--- src/rtl/matmul_kstream_core.sv ---
// matmul_kstream_core: streamed M x K by K x N signed matrix multiply.
// Optional MATMUL_SAT_EN: saturating accumulate plus sticky sat_flag port.
//
// Ports:
//   clk, rst            clock, synchronous active-high reset
//   start, k_len        begin a product of k_len beats (sampled in IDLE)
//   in_valid, in_ready  operand beat handshake
//   a_col, b_row        A[i][k] and B[k][j] for the current beat
//   out_valid, out_ready result handshake
//   c_flat              C[i][j] at [(i*N+j)*ACC_W +: ACC_W]
//   sat_flag            (MATMUL_SAT_EN only) any accumulate clipped
//   busy                state != IDLE
module matmul_kstream_core #(
   parameter int DATA_W = 16,
   parameter int ACC_W  = 32,
   parameter int M      = 2,
   parameter int N      = 2,
   parameter int KMAX_W = 8
) (
   input  logic                   clk,
   input  logic                   rst,
   input  logic                   start,
   input  logic [KMAX_W-1:0]      k_len,
   input  logic                   in_valid,
   output logic                   in_ready,
   input  logic [M*DATA_W-1:0]    a_col,
   input  logic [N*DATA_W-1:0]    b_row,
   output logic                   out_valid,
   input  logic                   out_ready,
   output logic [M*N*ACC_W-1:0]   c_flat,
`ifdef MATMUL_SAT_EN
   output logic                   sat_flag,
`endif
   output logic                   busy
);

   typedef enum logic [1:0] {
      S_IDLE  = 2'd0,
      S_ACCUM = 2'd1,
      S_OUT   = 2'd2
   } state_t;

   // Sum width: one guard bit when saturating so overflow is visible.
`ifdef MATMUL_SAT_EN
   localparam int SW = ACC_W + 1;
`else
   localparam int SW = ACC_W;
`endif

   state_t state_q, state_d;
   logic [KMAX_W-1:0] cnt_q, cnt_d;
   logic [M*N-1:0][ACC_W-1:0] acc_q, acc_d;
`ifdef MATMUL_SAT_EN
   logic sat_q, sat_d;
`endif

   logic beat;
   logic [2*DATA_W-1:0] a_x, b_x, prod;
   logic [SW-1:0] prod_x, acc_x, sum;

   assign beat = (state_q == S_ACCUM) && in_valid;

   // State register and datapath flops
   always_ff @(posedge clk) begin
      if (rst) begin
         state_q <= S_IDLE;
         cnt_q   <= '0;
         acc_q   <= '0;
`ifdef MATMUL_SAT_EN
         sat_q   <= 1'b0;
`endif
      end else begin
         state_q <= state_d;
         cnt_q   <= cnt_d;
         acc_q   <= acc_d;
`ifdef MATMUL_SAT_EN
         sat_q   <= sat_d;
`endif
      end
   end

   // Next-state logic
   always_comb begin
      state_d = state_q;
      unique case (state_q)
         S_IDLE: begin
            if (start) begin
               state_d = (k_len == '0) ? S_OUT : S_ACCUM;
            end
         end
         S_ACCUM: begin
            if (beat && cnt_q == KMAX_W'(1)) begin
               state_d = S_OUT;
            end
         end
         S_OUT: begin
            if (out_ready) begin
               state_d = S_IDLE;
            end
         end
         default: state_d = S_IDLE;
      endcase
   end

   // Output logic
   always_comb begin
      in_ready  = (state_q == S_ACCUM);
      out_valid = (state_q == S_OUT);
      busy      = (state_q != S_IDLE);
   end

   // Accumulator array and beat counter
   always_comb begin
      acc_d  = acc_q;
      cnt_d  = cnt_q;
      a_x    = '0;
      b_x    = '0;
      prod   = '0;
      prod_x = '0;
      acc_x  = '0;
      sum    = '0;
`ifdef MATMUL_SAT_EN
      sat_d  = sat_q;
`endif
      if (state_q == S_IDLE && start) begin
         acc_d = '0;
         cnt_d = k_len;
`ifdef MATMUL_SAT_EN
         sat_d = 1'b0;
`endif
      end else if (beat) begin
         cnt_d = cnt_q - KMAX_W'(1);
         for (int i = 0; i < M; i++) begin
            for (int j = 0; j < N; j++) begin
               // Operands widened to the full product width so the
               // low 2*DATA_W bits carry the exact signed product.
               a_x = {{DATA_W{a_col[i*DATA_W+DATA_W-1]}},
                      a_col[i*DATA_W +: DATA_W]};
               b_x = {{DATA_W{b_row[j*DATA_W+DATA_W-1]}},
                      b_row[j*DATA_W +: DATA_W]};
               prod = a_x * b_x;
               prod_x = {{(SW-2*DATA_W){prod[2*DATA_W-1]}}, prod};
`ifdef MATMUL_SAT_EN
               acc_x = {acc_q[i*N+j][ACC_W-1], acc_q[i*N+j]};
               sum = acc_x + prod_x;
               if (sum[SW-1] != sum[SW-2]) begin
                  sat_d = 1'b1;
                  // Guard bit gives the true sign of the sum.
                  acc_d[i*N+j] = sum[SW-1]
                     ? {1'b1, {(ACC_W-1){1'b0}}}
                     : {1'b0, {(ACC_W-1){1'b1}}};
               end else begin
                  acc_d[i*N+j] = sum[ACC_W-1:0];
               end
`else
               acc_x = acc_q[i*N+j];
               sum = acc_x + prod_x;
               acc_d[i*N+j] = sum;
`endif
            end
         end
      end
   end

   assign c_flat = acc_q;
`ifdef MATMUL_SAT_EN
   assign sat_flag = sat_q;
`endif

endmodule

--- config.mk ---
export PLATFORM = ihp-sg13g2
export DESIGN_NAME = matmul_kstream_core
export DESIGN_NICKNAME = d
export VERILOG_FILES = /design/src/rtl/matmul_kstream_core.sv
export SDC_FILE = /design/constraint.sdc
export NUM_CORES = 2
export LEC_CHECK = 0
export BUFFER_PORTS_ARGS = -buffer_cell sg13g2_buf_2
export CAP_MARGIN = 10
export CORE_ASPECT_RATIO = 0.8
export CORE_MARGIN = 24
export CORE_UTILIZATION = 57
export DETAILED_ROUTE_END_ITERATION = 6
export GPL_TIMING_DRIVEN = 0
export HOLD_SLACK_MARGIN = 0.12
export PLACE_DENSITY = 0.78
export SYNTH_ARGS = -nofsm -noshare
export SYNTH_HDL_FRONTEND = slang
export SYNTH_SLANG_ARGS = --single-unit
--- constraint.sdc ---
create_clock -name clk -period 5.93 [get_ports clk]
set_clock_uncertainty 0.1 [all_clocks]
set_input_delay 0.2965 -clock clk [delete_from_list [all_inputs] [get_ports clk]]
set_output_delay 0.2965 -clock clk [all_outputs]
set_load 0.05 [all_outputs]
==> run metrics <==
syn avg cell area=between 10 and 15 um^2; most used cell, CP=buf_2; Combinational Power Share=89.6%; First-pass DRT Iterations=6; CTS Buf Count=49; CP Launch Type=primary input; Final #Nets=12700; Die W=roughly 560 um; DRT Wirelength=roughly 430000 um; Num Clock Sinks=between 100 and 150; Max Freq=about 170 MHz; Fillers=roughly 12000; DPL Wire Length=about 360000 um; sequential power share=under 10%; drt initial violations=roughly 9500; Pwr per Cell Area=~250 mW/mm^2; Post-synth top cells=nand2_1, xnor2_1, o21ai_1; peak supply drop=~32 mV; Die Y=around 460 um; Final Hold Viols=0; Switching Share=53.7%; total negative slack=-0.0963 ns; Routed Antenna Nets=0; tapcell count=0; Clock Tree Root=buf_16; Slew @ Worst Pin=about 0.90 ns; outcome=finished, violations left; largest net degree at the start of global routing=17; Gate Count Post-Synth=11700; Slew Limit Fails=0; failing checks=fanout limit, setup timing; P&R area growth vs syn=8.44%; number of global-route vias before repair=roughly 77000; initial antenna violation count=3; Req. time, crit path=between 6 and 7 ns; leakage power=5560 nW; slowest stage cell, crit path=or4_1; Final setup viols=2; internal power=0.0150 W; CTS tree=built; max-fanout violation count=2; Crit. End Element=flip-flop; switching pwr=between 0.015 and 0.02 W; Clock Path Buffers=3; Util after Layout=a little over three fifths; most frequent cell after synthesis=nand2_1; Crit Path Max Fanout=8; die area=around 0.26 mm^2; port bufs=143; Yosys top cell area share=between 20 and 25%; area of the core=approximately 0.21 mm^2; yosys warns=1; Remaining Overflow, GRT=0; register bit total from synthesis=approximately 140; share of cells above drive strength 1=7.53%; Starting Density=between 50% and 60%; Syn Std Cell Area=between 0.1 and 0.15 mm^2; Tcrit/Tclk final=101%; Post-route DRC=0; H-tree levels=5; sequential element share of the synthesized area=5.55%; Arr. time, crit path=between 6 and 7 ns; Cell Rows=~110; Vias=86000; Synth area leaders=xnor2_1, nand2_1, o21ai_1, xor2_1, nor2_1; clock share of power=approximately 5.4%; max-cap violation count=0; worst skew pair latency=roughly 0.34 ns; Register Area=around 0.0068 mm^2; global-route wire length before repair=between 600000 and 700000 um; footprint of the multi-input gates=around 0.10 mm^2; cell accounting for the most synthesized area=xnor2_1; via/cell ratio=slightly below 7; routability cong.=0.602; Final Worst Setup Slack=-0.0811 ns; Slew HR=63.9%; ys flop type=dfrbpq_1; IO Count=between 200 and 250; Clock transition at path regs=around 0.020 ns; CP max stage delay=0.25 ns; post-synth cell types=38; Final min period=~6 ns; Hold Crit Class=reg -> reg; wire per inst=between 30 and 40 um; Setup Crit Path Kind=in -> reg; All-Layer GR Usage=20.3%
cells by family after synthesis:
logic type / Yosys count / synth area share [%]
xor gates and xnor gates: 2440 / 29.1
and+or+nand+nor: 4760 / 31.9
muxes: 41 / 0.611
AOI/OAI and AO/OA: 2556 / 20.6
other: 1 / 0.00596
buffers and inverters: 1715 / 12.3
DFF: 138 / 5.55
per-stage QoR:
stage / worst slack [ns] / power [W] / area, um^2 / instances / hold WS [ns]
3_3_place_gp: 0.126 / 0.0279 / 124000 / 11900 / 0.214
4_1_cts: 0.00793 / 0.0312 / 131000 / 12600 / 0.178
5_1_grt: -0.0461 / 0.0349 / 132000 / 12600 / 0.203
3_5_place_dp: -1.14 / 0.0292 / 128000 / 12500 / 0.239
2_1_floorplan: 1.32 / 0.0240 / 123000 / 11800 / 0.237
6_report: -0.0811 / 0.0324 / 132000 / 12600 / 0.242
power by group through the flow:
stage          Clock, W  Combinational [W]  Sequential [W]
2_1_floorplan         0             0.0221         0.00190
3_3_place_gp          0             0.0263         0.00163
3_5_place_dp          0             0.0275         0.00163
4_1_cts         0.00176             0.0278         0.00162
5_1_grt         0.00182             0.0315         0.00164
6_report        0.00174             0.0291         0.00162
sequential cells by signal (all words and copies together), names as in the netlist:
signal	cells
c_flat	128
state_q	2
cnt_q	8
routing by layer:
layer   GRT usage, %  wire length (um)  vias to the layer above
Metal5          2.96             23900                        -
Metal4          4.38             62800                     1042
Metal3          33.5            186000                     7506
Metal2          40.9            155000                    38000
Metal1             -                 -                    39500
path summary, 6_finish.rpt:
kind	endpoint	slack, ns	startpoint	cells past startpoint
max	c_flat[31]$_SDFFE_PP0P_	-0.08	a_col[0]	43
min	c_flat[63]$_SDFFE_PP0P_	0.24	c_flat[63]$_SDFFE_PP0P_	2
max reg2reg	c_flat[94]$_SDFFE_PP0P_	0.39	c_flat[70]$_SDFFE_PP0P_	42
min reg2reg	c_flat[63]$_SDFFE_PP0P_	0.24	c_flat[63]$_SDFFE_PP0P_	2
worst max-delay path: cells and delay by family:
| family | cells | cell delay, ns |
|---|---|---|
| buffers and inverters | 16 | 2.58 |
| AND/OR/NAND/NOR | 8 | 1.04 |
| AO/OA/AOI/OAI | 13 | 1.31 |
| XOR/XNOR | 6 | 0.86 |
timing repair:
| item | in CTS | in global routing |
|---|---|---|
| setup endpoints to repair | 26 | 21 |
| resized for setup | 104 | 191 |
| pin swaps | 10 | 69 |
| endpoints found under the hold margin | 10 | 0 |
| setup buffers | 13 | 72 |
| hold buffers | 15 | 0 |
layout by cell type, fill, tap and decap left out, drive strengths merged, types with 269 or more instances in the layout:
cell,n
or2,278
xor2,594
and2,352
nand2,1913
xnor2,1846
nand2b,269
buf,2239
o21ai,1183
a21oi,804
nor2,1042
inv,315
final cells by class:
cell class	instances	share of cell area (%)
plain buffers	1410	10.1
repair buffers	795	5.17
flip-flops and latches	138	5.12
tie cells	138	0.758
clock buffers	49	1.68
diodes	2	0.00824
clock inverters	10	0.0412
inverters	305	1.27
multi-input cells	9797	75.9
(Power assumes the default switching activity.)
